==> config.mk <==
export PLATFORM = asap7
export DESIGN_NAME = fetch_unit
export DESIGN_NICKNAME = d
export VERILOG_FILES = /design/src/rtl/core_pkg.sv /design/src/rtl/sync_fifo.sv /design/src/rtl/fetch_unit.sv
export SDC_FILE = /design/constraint.sdc
export NUM_CORES = 1
export LEC_CHECK = 0
export BUFFER_PORTS_ARGS = -buffer_cell BUFx2_ASAP7_75t_R
export CAP_MARGIN = 40
export CORE_UTILIZATION = 56
export CORNER = WC
export DETAILED_ROUTE_END_ITERATION = 12
export GPL_ROUTABILITY_DRIVEN = 1
export PLACE_DENSITY = 0.9
export SKIP_CTS_REPAIR_TIMING = 1
export SYNTH_ARGS = -nofsm -noshare
export SYNTH_HDL_FRONTEND = slang
export SYNTH_SLANG_ARGS = --single-unit
==> constraint.sdc <==
# times in ps, capacitances in fF
create_clock -name clk -period 703 [get_ports clk]
set_input_delay 210.9 -clock clk [delete_from_list [all_inputs] [get_ports clk]]
set_output_delay 210.9 -clock clk [all_outputs]
set_load 5 [all_outputs]
==> src/rtl/core_pkg.sv <==
// Shared core definitions: datapath width, reset fetch address and the
// prefetch-queue entry layout used between fetch and decode.
// Latency: n/a (types and constants only). Backpressure: n/a.
package core_pkg;

  localparam int              XLEN             = 32;
  localparam logic [XLEN-1:0] RESET_PC_DEFAULT = '0;
  localparam int              ILEN_BYTES       = 4;

  // One fetched instruction together with the address it came from.
  typedef struct packed {
    logic [XLEN-1:0] pc;
    logic [XLEN-1:0] instr;
  } fetch_entry_t;

endpackage

==> src/rtl/sync_fifo.sv <==
// Generic synchronous FIFO with occupancy count and a single-cycle clear.
// Latency: a pushed word is visible at head the cycle after the push.
// Backpressure: push is ignored when full unless a pop happens the same cycle.
//
// Ports: clk/rst (sync, active-high), clear (empty the FIFO), push/push_data,
//        pop, head (current oldest word), count, empty, full.
module sync_fifo #(
  parameter int   WIDTH = 8,
  parameter int   DEPTH = 4,
  localparam int  AW    = (DEPTH > 1) ? $clog2(DEPTH) : 1,
  localparam int  CW    = $clog2(DEPTH + 1)
) (
  input  logic             clk,
  input  logic             rst,
  input  logic             clear,
  input  logic             push,
  input  logic [WIDTH-1:0] push_data,
  input  logic             pop,
  output logic [WIDTH-1:0] head,
  output logic [CW-1:0]    count,
  output logic             empty,
  output logic             full
);

  logic [WIDTH-1:0] mem [DEPTH];
  logic [AW-1:0]    rd_ptr;
  logic [AW-1:0]    wr_ptr;
  logic             do_push;
  logic             do_pop;

  // Explicit wrap keeps non-power-of-two depths (e.g. one outstanding) legal.
  function automatic logic [AW-1:0] ptr_inc(input logic [AW-1:0] p);
    return (p == AW'(DEPTH - 1)) ? '0 : p + 1'b1;
  endfunction

  assign empty   = (count == '0);
  assign full    = (count == CW'(DEPTH));
  assign do_pop  = pop && !empty;
  // When full, a simultaneous pop frees the slot the write lands in.
  assign do_push = push && (!full || do_pop);
  assign head    = mem[rd_ptr];

  always_ff @(posedge clk) begin
    if (rst || clear) begin
      rd_ptr <= '0;
      wr_ptr <= '0;
      count  <= '0;
    end else begin
      if (do_push) wr_ptr <= ptr_inc(wr_ptr);
      if (do_pop)  rd_ptr <= ptr_inc(rd_ptr);
      case ({do_push, do_pop})
        2'b10:   count <= count + 1'b1;
        2'b01:   count <= count - 1'b1;
        default: count <= count;
      endcase
    end
  end

  // Storage is not reset; readers only look at head while non-empty.
  always_ff @(posedge clk) begin
    if (do_push) mem[wr_ptr] <= push_data;
  end

endmodule

==> src/rtl/fetch_unit.sv <==
// Instruction fetch with a prefetch queue, pipelined imem requests and redirect flush.
// Latency: response reaches decode the cycle after it arrives; first request the cycle after reset.
// Backpressure: out_ready low holds the head; issue stops once queue+outstanding credits run out.
//
// Ports: clk, rst (sync, active-high); redirect_valid/redirect_pc from EX;
//        imem_req_valid/ready/addr and imem_rsp_valid/data to instruction memory;
//        out_valid/ready/pc/instr to decode; debug_fetch_pc = next address to request.
module fetch_unit #(
  parameter int                 XLEN            = core_pkg::XLEN,
  parameter logic [XLEN-1:0]    RESET_PC        = core_pkg::RESET_PC_DEFAULT,
  parameter int                 QUEUE_DEPTH     = 4,
  parameter int                 MAX_OUTSTANDING = 2
) (
  input  logic            clk,
  input  logic            rst,
  input  logic            redirect_valid,
  input  logic [XLEN-1:0] redirect_pc,
  output logic            imem_req_valid,
  input  logic            imem_req_ready,
  output logic [XLEN-1:0] imem_req_addr,
  input  logic            imem_rsp_valid,
  input  logic [XLEN-1:0] imem_rsp_data,
  output logic            out_valid,
  input  logic            out_ready,
  output logic [XLEN-1:0] out_pc,
  output logic [XLEN-1:0] out_instr,
  output logic [XLEN-1:0] debug_fetch_pc
);

  import core_pkg::*;

  // Queue entries use the shared fetch_entry_t layout, so XLEN tracks the package width.
  localparam int OW = $clog2(MAX_OUTSTANDING + 1);
  localparam int QW = $clog2(QUEUE_DEPTH + 1);
  localparam int SW = QW + 1;

  logic [XLEN-1:0] fetch_pc;
  logic [OW-1:0]   outstanding;
  logic [OW-1:0]   discard;
  logic [OW-1:0]   outstanding_after_rsp;
  logic [SW-1:0]   credits_used;

  logic            rsp_ok;
  logic            accept;
  logic            drop;
  logic            q_push;
  logic            q_pop;

  fetch_entry_t    q_in;
  fetch_entry_t    q_head;
  logic [QW-1:0]   q_count;
  logic            q_empty;
  logic            q_full;

  logic [XLEN-1:0] inflight_pc;
  logic [OW-1:0]   pf_count;
  logic            pf_empty;
  logic            pf_full;

  // A response with nothing outstanding is a protocol error and is ignored.
  assign rsp_ok = imem_rsp_valid && (outstanding != '0);

  // Every outstanding request owns a queue slot, so the queue can never overflow.
  assign credits_used   = SW'(q_count) + SW'(outstanding);
  assign imem_req_valid = !rst && !redirect_valid
                          && (outstanding < OW'(MAX_OUTSTANDING))
                          && (credits_used < SW'(QUEUE_DEPTH));
  assign imem_req_addr  = fetch_pc;
  assign accept         = imem_req_valid && imem_req_ready;

  assign outstanding_after_rsp = outstanding - OW'(rsp_ok);

  // Stale responses (pending discard, or arriving in the redirect cycle) never enter the queue.
  assign drop   = redirect_valid || (discard != '0);
  assign q_push = rsp_ok && !drop;
  assign q_pop  = out_valid && out_ready;

  assign q_in.pc    = inflight_pc;
  assign q_in.instr = imem_rsp_data;

  always_ff @(posedge clk) begin
    if (rst) begin
      fetch_pc    <= RESET_PC;
      outstanding <= '0;
      discard     <= '0;
    end else begin
      outstanding <= outstanding_after_rsp + OW'(accept);
      if (redirect_valid) begin
        fetch_pc <= redirect_pc & ~XLEN'(ILEN_BYTES - 1);
        // Everything still in flight after this cycle belongs to the old path.
        discard  <= outstanding_after_rsp;
      end else begin
        if (accept)                 fetch_pc <= fetch_pc + XLEN'(ILEN_BYTES);
        if (rsp_ok && discard != '0) discard <= discard - 1'b1;
      end
    end
  end

  // Prefetch queue: cleared on redirect; a pop in that cycle still completes for decode.
  sync_fifo #(
    .WIDTH ($bits(fetch_entry_t)),
    .DEPTH (QUEUE_DEPTH)
  ) u_queue (
    .clk       (clk),
    .rst       (rst),
    .clear     (redirect_valid),
    .push      (q_push),
    .push_data (q_in),
    .pop       (q_pop),
    .head      (q_head),
    .count     (q_count),
    .empty     (q_empty),
    .full      (q_full)
  );

  // In-flight PCs are never flushed: stale entries drain as their responses return.
  sync_fifo #(
    .WIDTH (XLEN),
    .DEPTH (MAX_OUTSTANDING)
  ) u_inflight (
    .clk       (clk),
    .rst       (rst),
    .clear     (1'b0),
    .push      (accept),
    .push_data (fetch_pc),
    .pop       (rsp_ok),
    .head      (inflight_pc),
    .count     (pf_count),
    .empty     (pf_empty),
    .full      (pf_full)
  );

  assign out_valid      = !q_empty;
  assign out_pc         = out_valid ? q_head.pc    : '0;
  assign out_instr      = out_valid ? q_head.instr : '0;
  assign debug_fetch_pc = fetch_pc;

  a_rsp_protocol: assert property (@(posedge clk) disable iff (rst)
    !(imem_rsp_valid && outstanding == '0));
  a_queue_no_overflow: assert property (@(posedge clk) disable iff (rst)
    !(q_push && q_full && !q_pop));
  a_inflight_tracks: assert property (@(posedge clk) disable iff (rst)
    pf_count == outstanding);
  a_inflight_no_underflow: assert property (@(posedge clk) disable iff (rst)
    !(rsp_ok && pf_empty));
  a_inflight_no_overflow: assert property (@(posedge clk) disable iff (rst)
    !(accept && pf_full));

endmodule

==> asap7_excerpts/config.mk <==
# Excerpt of asap7/config.mk
# The design's config.mk overrides what is set with ?=.
export DONT_USE_CELLS          = *x1p*_ASAP7* *xp*_ASAP7*
export DONT_USE_CELLS          += SDF* ICG*
export PLACE_DENSITY ?= 0.60
export MIN_ROUTING_LAYER       ?= M2
export MIN_CLK_ROUTING_LAYER   ?= M4
export MAX_ROUTING_LAYER       ?= M7
==> asap7_excerpts/tech.lef <==
# Excerpt of asap7/lef/asap7_tech_1x_201209.lef
LAYER M2
  TYPE ROUTING ;
  DIRECTION HORIZONTAL ;
  WIDTH 0.018 ;
  PITCH 0.045 0.036 ;
END M2
LAYER M3
  TYPE ROUTING ;
  DIRECTION VERTICAL ;
  PITCH 0.036 ;
  WIDTH 0.018 ;
END M3
LAYER M4
  TYPE ROUTING ;
  DIRECTION HORIZONTAL ;
  PITCH 0.048 ;
  WIDTH 0.024 ;
END M4
LAYER M5
  TYPE ROUTING ;
  DIRECTION VERTICAL ;
  PITCH 0.048 ;
  WIDTH 0.024 ;
END M5
LAYER M6
  TYPE ROUTING ;
  DIRECTION HORIZONTAL ;
  PITCH 0.064 ;
  WIDTH 0.032 ;
END M6
LAYER M7
  TYPE ROUTING ;
  DIRECTION VERTICAL ;
  PITCH 0.064 ;
  WIDTH 0.032 ;
  TYPE ROUTING ;
  DIRECTION VERTICAL ;
END M7
# Excerpt of asap7/lef/asap7sc7p5t_28_R_1x_220121a.lef
SITE asap7sc7p5t
  CLASS CORE ;
  SIZE 0.054 BY 0.270 ;
END asap7sc7p5t
==> asap7_excerpts/setRC.tcl <==
# Excerpt of asap7/setRC.tcl
# Resistance in kohm and capacitance in fF, per um of wire. Final timing uses extracted values instead.
set_layer_rc -layer M2 -resistance 4.62311E-02 -capacitance 1.84542E-01
set_layer_rc -layer M3 -resistance 3.63251E-02 -capacitance 1.53955E-01
set_layer_rc -layer M4 -resistance 2.03083E-02 -capacitance 1.89434E-01
set_layer_rc -layer M5 -resistance 1.93005E-02 -capacitance 1.71593E-01
set_layer_rc -layer M6 -resistance 1.18619E-02 -capacitance 1.76146E-01
set_layer_rc -layer M7 -resistance 1.25311E-02 -capacitance 1.47030E-01
set_wire_rc -signal -resistance 3.23151E-02 -capacitance 1.73323E-01
set_wire_rc -clock -resistance 5.13971E-02 -capacitance 1.44549E-01
==> asap7_excerpts/cells.lib <==
/* Excerpt of the cell library that the flow read, with its values unchanged. It holds, for a
   selection of cell families, the type with the most instances after synthesis (run 1). It also
   covers part of the worst setup path after layout (run 1). Some of that path's arcs have their
   delay table, with only the index points near the path's slews and loads. Of an arc's conditions,
   only those that set its delay on the path are kept. Further tables are examples, with their first
   few index points only. All files have the units and conditions of the first. Other cells,
   attributes and tables are omitted. */
/* asap7/lib/NLDM/asap7sc7p5t_INVBUF_RVT_SS_nldm_220122.lib.gz */
library (asap7sc7p5t_INVBUF_RVT_SS_nldm_211120) {
  delay_model : table_lookup;
  capacitive_load_unit (1,ff);
  leakage_power_unit : "1pW";
  time_unit : "1ps";
  voltage_unit : "1V";
  nom_temperature : 100;
  nom_voltage : 0.63;
  operating_conditions (PVT_0P63V_100C) {
    process : 1;
    temperature : 100;
    voltage : 0.63;
  }
  lu_table_template (delay_template_7x7_x1) {
    variable_1 : input_net_transition;
    variable_2 : total_output_net_capacitance;
  }
  cell (BUFx2_ASAP7_75t_R) {
    area : 0.0729;
    pin (Y) {
      direction : output;
      function : "A";
      timing () {
        related_pin : "A";
        timing_sense : positive_unate;
        timing_type : combinational;
        cell_rise (delay_template_7x7_x1) {
          index_1 ("10, 20");
          index_2 ("2.88, 5.76");
          values ( \
            "31.6256, 41.1868", \
            "35.1704, 44.8399" \
          );
        }
      }
    }
    pin (A) {
      direction : input;
      capacitance : 0.5065;
    }
  }
  cell (BUFx6f_ASAP7_75t_R) {
    area : 0.1458;
    pin (Y) {
      direction : output;
      function : "A";
      timing () {
        related_pin : "A";
        timing_sense : positive_unate;
        timing_type : combinational;
        cell_fall (delay_template_7x7_x1) {
          index_1 ("10, 20, 40");
          index_2 ("11.52, 23.04, 46.08");
          values ( \
            "34.2268, 44.2316, 63.2571", \
            "37.8381, 47.8333, 66.8814", \
            "44.7122, 54.6717, 73.7153" \
          );
        }
      }
    }
    pin (A) {
      direction : input;
      capacitance : 1.11924;
    }
  }
}
/* asap7/lib/NLDM/asap7sc7p5t_OA_RVT_SS_nldm_211120.lib.gz */
library (asap7sc7p5t_OA_RVT_SS_nldm_211120) {
  lu_table_template (delay_template_7x7_x1) {
    variable_1 : input_net_transition;
    variable_2 : total_output_net_capacitance;
  }
  cell (OA211x2_ASAP7_75t_R) {
    area : 0.11664;
    pin (Y) {
      direction : output;
      function : "(A1 * B * C) + (A2 * B * C)";
      timing () {
        related_pin : "B";
        timing_sense : positive_unate;
        timing_type : combinational;
        when : "(A1 * !A2 * C)";
        cell_rise (delay_template_7x7_x1) {
          index_1 ("20, 40");
          index_2 ("1.44, 2.88");
          values ( \
            "42.9015, 49.4173", \
            "48.0849, 54.5806" \
          );
        }
      }
    }
    pin (A1) {
      direction : input;
      capacitance : 0.452518;
    }
    pin (A2) {
      direction : input;
      capacitance : 0.481403;
    }
    pin (B) {
      direction : input;
      capacitance : 0.364942;
    }
    pin (C) {
      direction : input;
      capacitance : 0.375156;
    }
  }
  cell (OA21x2_ASAP7_75t_R) {
    area : 0.10206;
    leakage_power () {
      value : 2495.68;
    }
    pin (Y) {
      direction : output;
      function : "(A1 * B) + (A2 * B)";
      timing () {
        related_pin : "A2";
        timing_sense : positive_unate;
        timing_type : combinational;
        cell_rise (delay_template_7x7_x1) {
          index_1 ("10, 20");
          index_2 ("1.44, 2.88");
          values ( \
            "31.1378, 36.9426", \
            "34.4244, 40.1702" \
          );
        }
      }
    }
    pin (A1) {
      direction : input;
      capacitance : 0.513005;
    }
    pin (A2) {
      direction : input;
      capacitance : 0.542924;
    }
    pin (B) {
      direction : input;
      capacitance : 0.531608;
    }
  }
}
/* asap7/lib/NLDM/asap7sc7p5t_SEQ_RVT_SS_nldm_220123.lib */
library (asap7sc7p5t_SEQ_RVT_SS_nldm_220123) {
  lu_table_template (delay_template_7x7) {
    variable_1 : input_net_transition;
    variable_2 : total_output_net_capacitance;
  }
  power_lut_template (passive_power_template_7x1) {
    variable_1 : input_transition_time;
  }
  cell (DFFHQNx1_ASAP7_75t_R) {
    area : 0.2916;
    leakage_power () {
      value : 3148.24;
    }
    pin (QN) {
      direction : output;
      function : "IQN";
    }
    pin (CLK) {
      direction : input;
      capacitance : 0.446638;
      internal_power () {
        when : "(!D * !QN)";
        fall_power (passive_power_template_7x1) {
          index_1 ("5, 10, 20");
          values ( \
            "0.451302, 0.449199, 0.445102" \
          );
        }
      }
    }
    pin (D) {
      direction : input;
      capacitance : 0.524726;
    }
    ff (IQN,IQNN) {
      clocked_on : "CLK";
      next_state : "!D";
    }
  }
  cell (DFFHQNx3_ASAP7_75t_R) {
    area : 0.32076;
    pin (QN) {
      direction : output;
      function : "IQN";
      timing () {
        related_pin : "CLK";
        timing_sense : non_unate;
        timing_type : rising_edge;
        cell_fall (delay_template_7x7) {
          index_1 ("20, 40, 80");
          index_2 ("1.44, 2.88, 5.76, 11.52");
          values ( \
            "106.925, 114.678, 127.128, 145.661", \
            "113.859, 121.628, 134.066, 152.595", \
            "124.55, 132.312, 144.758, 163.283" \
          );
        }
      }
    }
    pin (CLK) {
      direction : input;
      capacitance : 0.447474;
    }
    pin (D) {
      direction : input;
      capacitance : 0.52504;
    }
    ff (IQN,IQNN) {
      clocked_on : "CLK";
      next_state : "!D";
    }
  }
}
/* asap7/lib/NLDM/asap7sc7p5t_SIMPLE_RVT_SS_nldm_211120.lib.gz */
library (asap7sc7p5t_SIMPLE_RVT_SS_nldm_211120) {
  lu_table_template (delay_template_7x7_x1) {
    variable_1 : input_net_transition;
    variable_2 : total_output_net_capacitance;
  }
  cell (NAND2x1_ASAP7_75t_R) {
    area : 0.08748;
    leakage_power () {
      value : 1019.9;
    }
    pin (Y) {
      direction : output;
      function : "(!A) + (!B)";
      timing () {
        related_pin : "B";
        timing_sense : negative_unate;
        timing_type : combinational;
        cell_rise (delay_template_7x7_x1) {
          index_1 ("20, 40, 80");
          index_2 ("0.72, 1.44");
          values ( \
            "17.548, 22.3197", \
            "23.1055, 29.3877", \
            "30.7731, 39.3122" \
          );
        }
      }
    }
    pin (A) {
      direction : input;
      capacitance : 0.924899;
    }
    pin (B) {
      direction : input;
      capacitance : 0.924444;
    }
  }
}
## Cells and area after synthesis (run 1), for the excerpt's cell types

Instances and area:

| cell | number | total area (um2) |
|---|---|---|
| NAND2x1 | 448 | 39.191 |
| OA21x2 | 388 | 39.599 |
| DFFHQNx1 | 356 | 103.810 |
| BUFx2 | 145 | 10.570 |
| OA211x2 | 133 | 15.513 |
| BUFx6f | 27 | 3.937 |
| other types (30) | 515 | 41.976 |
| all cells | 2,012 | 254.596 |

## Worst setup path after layout (run 1), arc by arc

Extracted parasitics: loads include the wires, and delays are computed at the effective capacitance, not at the whole load.

- Path type: flip-flop to output port
- Launch clock arrival: 127.7 ps

Arcs:

| cell | pins | edges | wire delay to the input (ps) | input transition (ps) | fanout | load capacitance (fF) | cell delay (ps) | arrival at the output (ps) |
|---|---|---|---|---|---|---|---|---|
| DFFHQNx3 | CLK -> QN | rise -> fall | 0.0 | 23.6 | 2 | 4.50 | 122.9 | 250.5 |
| BUFx12f | A -> Y | fall -> fall | 0.3 | 59.7 | 7 | 13.82 | 44.6 | 295.4 |
| BUFx6f | A -> Y | fall -> fall | 3.2 | 24.9 | 25 | 20.38 | 45.7 | 344.3 |
| NAND2x1 | B -> Y | fall -> rise | 2.5 | 45.4 | 1 | 0.67 | 23.7 | 370.6 |
| OA211x2 | B -> Y | rise -> rise | 0.1 | 28.5 | 1 | 0.78 | 42.1 | 412.7 |
| OA21x2 | A2 -> Y | rise -> rise | 0.1 | 19.3 | 1 | 0.60 | 30.8 | 443.6 |
| BUFx2 | A -> Y | rise -> rise | 0.0 | 14.3 | 1 | 5.28 | 40.8 | 484.5 |

- Data arrival time: 485.2 ps
- Required time: 492.1 ps
- Setup slack: 6.9 ps

==> reports/qor.yml, run 1 <==
port_buffers: 191
syn-cell-area_sq_um: 255
first_pass_iters: 4
overflow: 0
min_from: "u_inflight.mem[0][17]$_DFFE_PP_"
ys_ff_latch: 356
drt_iter0_markers: 330
status: "finished clean"
ant_nets: 0
power_per_cell_area_nw_per_um2: 4210
internal-power_uw: 857
gp_congestion: 0.559
slew_viol_final: 0
cts_root_buffer: "BUFx8"
crit_fanout: 25
synth_area_per_cell_sq_um: 0.127
layout-drive-gt1-share: 0.421
cts.sinks: 356
syn_to_final_growth_pct: 6.18
worst_slew_pin_slew_ps: 258
switching_share: 0.244
cts_tree: "done"
critPathLaunchType: "register"
grt_max_degree: 89
p_sw_uw: 278
max_freq_ghz: 1.44
final_common_cell: "NAND2x1"
cp-end-kind: "output port"
cts_htree_levels: 1
clk_latency_ps: 129
pwr-share-comb: 0.174
vdd_drop_max_uv: 3330
dieHeight_microns: 23.3
critPathArrivalTime_ps: 485
setup_viol_count_final: 0
drt_wl_total_mm: 4.61
hold_slack_ps: 80.8
r2r_cells: 6
numCtsBuffers: 20
cts.path.max_buffers: 3
grt_pass1_vias: 15500
dieArea_sq_um: 544
wl_per_cell_microns: 2.05
antenna_cells: 0
p_leak_uw: 3.74
seqPwrFrac: 0.523
r2r-end: "u_queue.mem[3][7]$_DFFE_PP_"
min_period_ps: 696
core_sq_um: 448
hold_depth: 1
ys_seq_area_frac: 0.408
avgViaCountPerCell: 7.44
die_width_microns: 23.3
dp.cells: 2205
grt_pass1_wl_mm: 7.36
num_vias: 16700
io_pins: 200
track_usage: 0.100
finClkSkew_ps: 13.4
r2r_slack_ps: 139
post-route-period-util: 0.990
final_nets: 2145
drc_errors: 0
synth.area.top_cells: "DFFHQNx1 41%, OA21x2 16%, NAND2x1 15%"
r2r-start: "outstanding[1]$_SDFF_PP0_"
pwr-share-clk: 0.303
hold_end: "u_inflight.mem[0][17]$_DFFE_PP_"
dp.final_hpwl_mm: 3.18
layout_common_cells: "448 x NAND2x1, 388 x OA21x2, 353 x DFFHQNx1"
required_ps: 492
synthCells: 2012
yosys.area.top_type_share: 0.408
slew-limit-headroom: 0.194
rows: 78
yosysWarnings: 1
hold_viol: 0
clk_pin_slew_ps: 24
drv_cap: 0
setup.worst_path.class: "register to output port"
rsz0062_at_grt: "true"
stdcell_count: 2244
synth_cell_type_count: 36
yosysTopAreaCell: "DFFHQNx1"
initial_core_util: 0.568
hold_class: "register to register"
## per-stage QoR
step | area [sq um] | setup TNS, ps | worst slack [ps] | power, uW | util
floorplan | 255 | 0 | 126 | 783 | -
global placement | 260 | 0 | 71.5 | 803 | 0.579
detailed placement | 260 | 0 | 65.4 | 807 | 0.579
CTS | 268 | -1399 | -35.4 | 1140 | 0.598
global route | 270 | -279 | -11.0 | 1170 | 0.603
finish | 270 | 0 | 6.95 | 1140 | 0.603
## synthesized netlist by cell type
cell type and n:
BUFx3 22, OR2x2 11, XNOR2x2 7, BUFx6f 27, BUFx4f 13, NAND3x1 3
INVx1 201, OR5x1 4, AOI211x1 2, TIELOx1 1, OA222x2 1, AND5x1 1
AO221x1 3, NAND2x1 448, OA211x2 133, OAI21x1 11, BUFx2 145, AOI21x1 38
OA21x2 388, AND2x4 1, AND3x1 10, AO21x1 19, AND2x2 49, NOR2x1 26
XNOR2x1 1, DFFHQNx1 356, AND4x1 4, NOR3x1 4, AO31x2 1, BUFx12f 3
AO32x1 17, OR4x1 21, XOR2x2 2, OA31x2 1, OR3x1 29, AO22x1 9
## worst max-delay path by stage
stage / startpoint / endpoint / slack, ps
4_1_cts: register / out_pc[14] / -35
5_1_grt: register / out_pc[21] / -11
3_5_place_dp: redirect_valid / u_queue.mem[1][56]$_DFFE_PP_ / 65
6_report: register / out_instr[31] / 7
3_3_place_gp: redirect_valid / u_queue.mem[1][58]$_DFFE_PP_ / 72
2_1_floorplan: rst / imem_req_valid / 126
## per-layer routing
layer	track usage	wire length [microns]	vias up
M2	0.233	1740	8963
M4	0.0277	505	122
M6	0	0	0
M1	-	-	6675
M3	0.208	2250	926
M7	0	0	-
M5	0.0172	111	0
## critical path: stages (launching register included)
cell and delay, ps:
DFFHQNx3 123, BUFx12f 45, BUFx6f 46, NAND2x1 24, OA211x2 42, OA21x2 31, BUFx2 41
## registers in the layout, summed over array words and instances, names as in the netlist, 2 cells and up, named ones only
| signal | flops |
|---|---|
| u_queue.wr_ptr | 2 |
| u_inflight.count | 2 |
| u_inflight.mem | 60 |
| outstanding | 2 |
| u_queue.mem | 248 |
| discard | 2 |
| debug_fetch_pc | 30 |
| u_queue.count | 3 |
| u_queue.rd_ptr | 2 |
## cells by family (layout without fill, tap and decap cells)
| group | after synthesis | in the layout | synth area share |
|---|---|---|---|
| other | 1 | 6 | 0.000172 |
| buffers and inverters | 411 | 482 | 0.108 |
| flip-flops | 356 | 356 | 0.408 |
| AND/OR/NAND/NOR | 611 | 611 | 0.214 |
| XOR/XNOR | 10 | 10 | 0.00636 |
| AO/OA/AOI/OAI | 623 | 623 | 0.263 |
## layout make-up
class	instances	area (sq um)
clock buffer	28	7.74
tie	6	0.262
multi-input combinational	1244	123
clock inverter	7	0.569
inverter	201	8.84
fill	2080	178
tap	156	4.55
sequential	356	104
timing repair buffer	246	21.2
## power by group through the flow
stage / combinational (uW) / sequential [uW] / clock (uW)
3_3_place_gp: 193 / 609 / 0
3_5_place_dp: 197 / 611 / 0
2_1_floorplan: 179 / 605 / 0
6_report: 198 / 595 / 345
5_1_grt: 209 / 598 / 361
4_1_cts: 198 / 595 / 348
Power figures use the tool's default switching activity.
==> inputs of run 2 (changes only) <==
Settings changed: CORE_MARGIN from default to 1.5, HOLD_SLACK_MARGIN from default to 8.0.
==> run 2 against run 1 <==
The flow now finishes with violations (setup timing). Die area rose by 8.8%. First-iteration DRC count rose by 9.1%. Count of clock-buffer cells in the layout rose by 2. Fmax fell by 2.6%. Cell count rose by 0.18%. Sequential power barely moved. Wire length rose by 2.6%. Worst setup slack got worse by 18 ps. Critical endpoint is now out_instr[5]. Largest power group unchanged.
==> reports/qor.yml, run 2 (synthesis gave the netlist of run 1 again) <==
status: "complete, but fails checks"
violations: "setup timing"
wl_m4_microns: 576  # +14%
layout-drive-gt1-share: 0.423  # +0.00158
setup_viol_count_final: 8  # +8
path_buf_inv: 3  # unchanged
cpPeakStageDelay_ps: 110  # -13 ps
max_freq_ghz: 1.40  # -2.6%
crit_fanout: 41  # +64%
cts.sinks: 356  # unchanged
critPathArrivalTime_ps: 504  # +18 ps
drc_errors: 0  # unchanged
cts.path.max_buffers: 3  # unchanged
die_width_microns: 24.3  # +4.3%
largest_reg_flops: 248  # unchanged
core_sq_um: 448  # unchanged
worst_slack_ps: -11.5  # -18.5 ps
antenna_cells: 0  # unchanged
grt_max_degree: 61  # -31%
wl_per_cell_microns: 2.10  # +2.4%
slew_viol_final: 0  # unchanged
min_period_ps: 715  # +18.5 ps
num_vias: 16700  # +0.14%
ant_nets: 0  # unchanged
slowest_stage: "DFFHQNx3"
layout_common_cells: "448 x NAND2x1, 388 x OA21x2, 352 x DFFHQNx1"
gp_congestion: 0.542  # -3.1%
path_cells: "BUFx6f > BUFx12f > OA211x2 > OA21x2 > BUFx2"
wl_m3_mm: 2.29  # +1.4%
rsz0062_at_grt: "true"
numCtsBuffers: 21  # +5.0%
tns_ps: -51.6  # -51.6 ps
grt_pass1_wl_mm: 7.51  # +2.1%
crit_family: "buffers and inverters"
post-route-period-util: 1.02  # +0.0263
critPathLaunchType: "register"
final_common_cell: "NAND2x1"
m2Wirelength_mm: 1.79  # +2.9%
finClkSkew_ps: 14.1  # +0.737 ps
cts_root_buffer: "BUFx8"
io_pins: 200  # unchanged
track_usage: 0.0926  # -0.00745
dieArea_sq_um: 592  # +8.8%
power_per_cell_area_nw_per_um2: 4230  # +0.53%
required_ps: 492  # about the same
final_nets: 2150  # +0.23%
initial_core_util: 0.568  # unchanged
clk_latency_ps: 131  # +2 ps
vdd_drop_max_uv: 3200  # -4.1%
hold_slack_ps: 80.8  # -0.0172 ps
cts_tree: "done"
worst_slew_pin_slew_ps: 223  # -35.2 ps
clk_pin_slew_ps: 23  # about the same
hold_class: "register to register"
fin_util: 0.602  # -0.00153
hold_viol: 0  # unchanged
largest_register: "u_queue.mem"
drt_wl_total_mm: 4.73  # +2.6%
rows: 78  # unchanged
drt_iter0_markers: 360  # +9.1%
first_pass_iters: 4  # unchanged
dieHeight_microns: 24.3  # +4.3%
cts_htree_levels: 1  # unchanged
drv_cap: 0  # unchanged
p_leak_uw: 3.69  # -1.4%
slew-limit-headroom: 0.304  # +0.110
avgViaCountPerCell: 7.43  # about the same
port_buffers: 191  # unchanged
grt_pass1_vias: 15200  # -1.5%
cp-end-kind: "output port"
dp.final_hpwl_mm: 3.29  # +3.4%
syn_to_final_growth_pct: 5.92
setup.worst_path.class: "register to output port"
overflow: 0  # unchanged
[run 2: power by group]
part / leakage (uW) / internal, uW / switching, uW
Clock: 0.178 / 188 / 160
Combinational: 2.37 / 115 / 80.4
Sequential: 1.14 / 557 / 37.5
Total: 3.69 / 860 / 278
[run 2: layer usage]
layer / up-vias / part of all wire / GRT usage
M4: 97 / 0.12 / 0.0280
M3: 933 / 0.48 / 0.189
M5: 0 / 0.016 / 0.0111
M6: 0 / 0 / 0
M2: 8994 / 0.38 / 0.221
M7: - / 0 / 0
M1: 6685 / - / -
[run 2: area by class of cell]
class | instances | area, sq um
flip-flops and latches | 356 | 104
repair buffers | 250 | 20.4
well taps | 156 | 4.55
tie cells | 6 | 0.262
fillers | 2123 | 178
inverters | 201 | 8.81
clock inverters | 5 | 0.437
clock buffers | 30 | 7.98
multi-input cells | 1244 | 123
[run 2: path summary, 6_finish.rpt]
path              depth (start not counted)  slack, ps                              end                       startpoint
setup / recovery                          5        -12                     out_instr[5]                         register
setup reg to reg                          6        127     u_queue.mem[2][51]$_DFFE_PP_        outstanding[1]$_SDFF_PP0_
hold / removal                            1         81  u_inflight.mem[0][28]$_DFFE_PP_  u_inflight.mem[0][28]$_DFFE_PP_
hold reg to reg                           1         81  u_inflight.mem[0][28]$_DFFE_PP_  u_inflight.mem[0][28]$_DFFE_PP_
[run 2: metrics by stage]
| stage | instances | worst slack (ps) | instance area, sq um | power [uW] |
|---|---|---|---|---|
| after floorplan | 2017 | 126 | 255 | 783 |
| after global placement | 2208 | 45.3 | 260 | 803 |
| after detailed placement | 2208 | 42.3 | 260 | 808 |
| after CTS | 2243 | -62.3 | 268 | 1140 |
| after global routing | 2248 | -12.9 | 270 | 1170 |
| final | 2248 | -11.5 | 270 | 1140 |
[run 2: worst reg2reg max path: stages, from the launching register on]
cell	delay [ps]
DFFHQNx1	122
AND2x4	55
OR4x1	81
OR4x1	142
BUFx2	86
NAND2x1	25
OA21x2	34
==> inputs of run 3 (changes only) <==
Settings changed: CTS_CLUSTER_DIAMETER from default to 40, SETUP_SLACK_MARGIN from default to 20.0.
==> run 3 against run 2 <==
The flow now finishes without violations. Hold slack is essentially flat. Worst setup slack gained 21 ps. Global-route usage is the same. Via count grew 0.38%. Die area is the same. Highest routed layer unchanged. Wire length grew 0.80%. Count of clock-buffer cells in the layout is the same. Sequential power is essentially flat.
==> reports/qor.yml, run 3 (synthesis gave the netlist of run 1 again) <==
m2Wirelength_mm: 1.81  # +0.89%
critPathArrivalTime_ps: 482  # -21 ps
overflow: 0  # unchanged
cts.path.max_buffers: 3  # unchanged
r2r_cells: 6  # unchanged
dieArea_sq_um: 592  # unchanged
setup.worst_path.class: "register to output port"
num_vias: 16800  # +0.38%
dieHeight_microns: 24.3  # unchanged
wl_m3_mm: 2.31  # +1.2%
power_uw: 1140  # +0.19%
rows: 78  # unchanged
first_pass_iters: 4  # unchanged
finClkSkew_ps: 14.2  # +0.0479 ps
tns_ps: 0  # +51.6 ps
clk_latency_ps: 130  # about the same
initial_core_util: 0.568  # unchanged
clk_pin_slew_ps: 23  # about the same
ant_nets: 0  # unchanged
required_ps: 492  # about the same
antenna_cells: 0  # unchanged
numCtsBuffers: 21  # unchanged
slew_viol_final: 0  # unchanged
syn_to_final_growth_pct: 7.32
final_nets: 2154  # +0.19%
largest_reg_flops: 248  # unchanged
power_per_cell_area_nw_per_um2: 4190  # -1.1%
post-route-period-util: 0.986  # -0.0305
drt_iter0_markers: 337  # -6.4%
p_leak_uw: 3.84  # +4.1%
crit_fanout: 40  # -2.4%
hold_viol: 0  # unchanged
worst_slew_pin_slew_ps: 227  # +4.12 ps
port_buffers: 191  # unchanged
post_dp_cell_area_sq_um: 260  # unchanged
cp-end-kind: "output port"
gp_congestion: 0.542  # unchanged
vdd_drop_max_uv: 3280  # +2.5%
slew-limit-headroom: 0.291  # -0.0129
final_area_sq_um: 273  # +1.3%
avgViaCountPerCell: 7.45  # +0.20%
cts.sinks: 356  # unchanged
min_period_ps: 693  # -21.4 ps
drt_wl_total_mm: 4.77  # +0.80%
grt_pass1_vias: 15200  # unchanged
min_from: "u_inflight.mem[0][28]$_DFFE_PP_"
layout-drive-gt1-share: 0.431  # +0.00778
grt_max_degree: 61  # unchanged
drc_errors: 0  # unchanged
status: "finished clean"
r2r-start: "outstanding[1]$_SDFF_PP0_"
layout_common_cells: "435 x NAND2x1, 388 x OA21x2, 351 x DFFHQNx1"
cts_htree_levels: 1  # unchanged
hold_class: "register to register"
drv_cap: 0  # unchanged
hold_end: "u_inflight.mem[0][28]$_DFFE_PP_"
wl_m4_microns: 567  # -1.6%
track_usage: 0.0926  # unchanged
io_pins: 200  # unchanged
rsz0062_at_grt: "true"
hold_depth: 1  # unchanged
r2r_slack_ps: 125  # -2 ps
critPathLaunchType: "register"
cts_root_buffer: "BUFx8"
fin_util: 0.610  # +0.00800
final_common_cell: "NAND2x1"
core_sq_um: 448  # unchanged
r2r-end: "u_queue.mem[2][51]$_DFFE_PP_"
largest_register: "u_queue.mem"
max_freq_ghz: 1.44  # +3.1%
setup_viol_count_final: 0  # -8
wl_per_cell_microns: 2.12  # +0.62%
dp.final_hpwl_mm: 3.29  # unchanged
cts_tree: "done"
die_width_microns: 24.3  # unchanged
grt_pass1_wl_mm: 7.51  # unchanged
## run 3: layout make-up
| class | count | area (sq um) |
|---|---|---|
| fill | 2101 | 175 |
| clock buffer | 30 | 7.98 |
| inverter | 201 | 8.81 |
| multi-input combinational | 1244 | 124 |
| sequential | 356 | 104 |
| timing repair buffer | 254 | 23.2 |
| clock inverter | 5 | 0.437 |
| tie | 6 | 0.262 |
| tap | 156 | 4.55 |
## run 3: worst max-delay path: stages (launching register included)
cell      delay [ps]
DFFHQNx3         118
BUFx12f           45
BUFx16f           42
OA211x2           61
OA21x2            40
BUFx6f            30
## run 3: stage by stage
| stage | hold slack [ps] | cells | worst slack (ps) |
|---|---|---|---|
| CTS | 81.5 | 2243 | -62.3 |
| floorplan | 79.0 | 2017 | 126 |
| global route | 82.9 | 2252 | -1.15 |
| finish | 80.8 | 2252 | 9.92 |
| detailed placement | 81.4 | 2208 | 42.3 |
| global placement | 80.7 | 2208 | 45.3 |
## run 3: report_power, final
group | leakage [uW] | internal (uW) | total (uW) | switching, uW
combinational | 2.52 | 116 | 200 | 80.5
sequential | 1.15 | 557 | 596 | 38.3
clock | 0.178 | 188 | 348 | 160
## run 3: layer usage
layer,track usage,up-vias,part of all wire
M7,0,-,0
M1,-,6693,-
M2,0.221,9020,0.38
M4,0.0280,101,0.12
M6,0,0,0
M3,0.189,959,0.49
M5,0.0111,0,0.017
## run 3: worst max path at each step
stage	to	slack, ps	cells past startpoint
2_1_floorplan	imem_req_valid	126	3
3_3_place_gp	u_queue.mem[2][49]$_DFFE_PP_	45	7
3_5_place_dp	u_queue.mem[2][51]$_DFFE_PP_	42	7
4_1_cts	out_instr[30]	-62	5
5_1_grt	out_instr[9]	-1	6
6_report	out_instr[8]	10	5
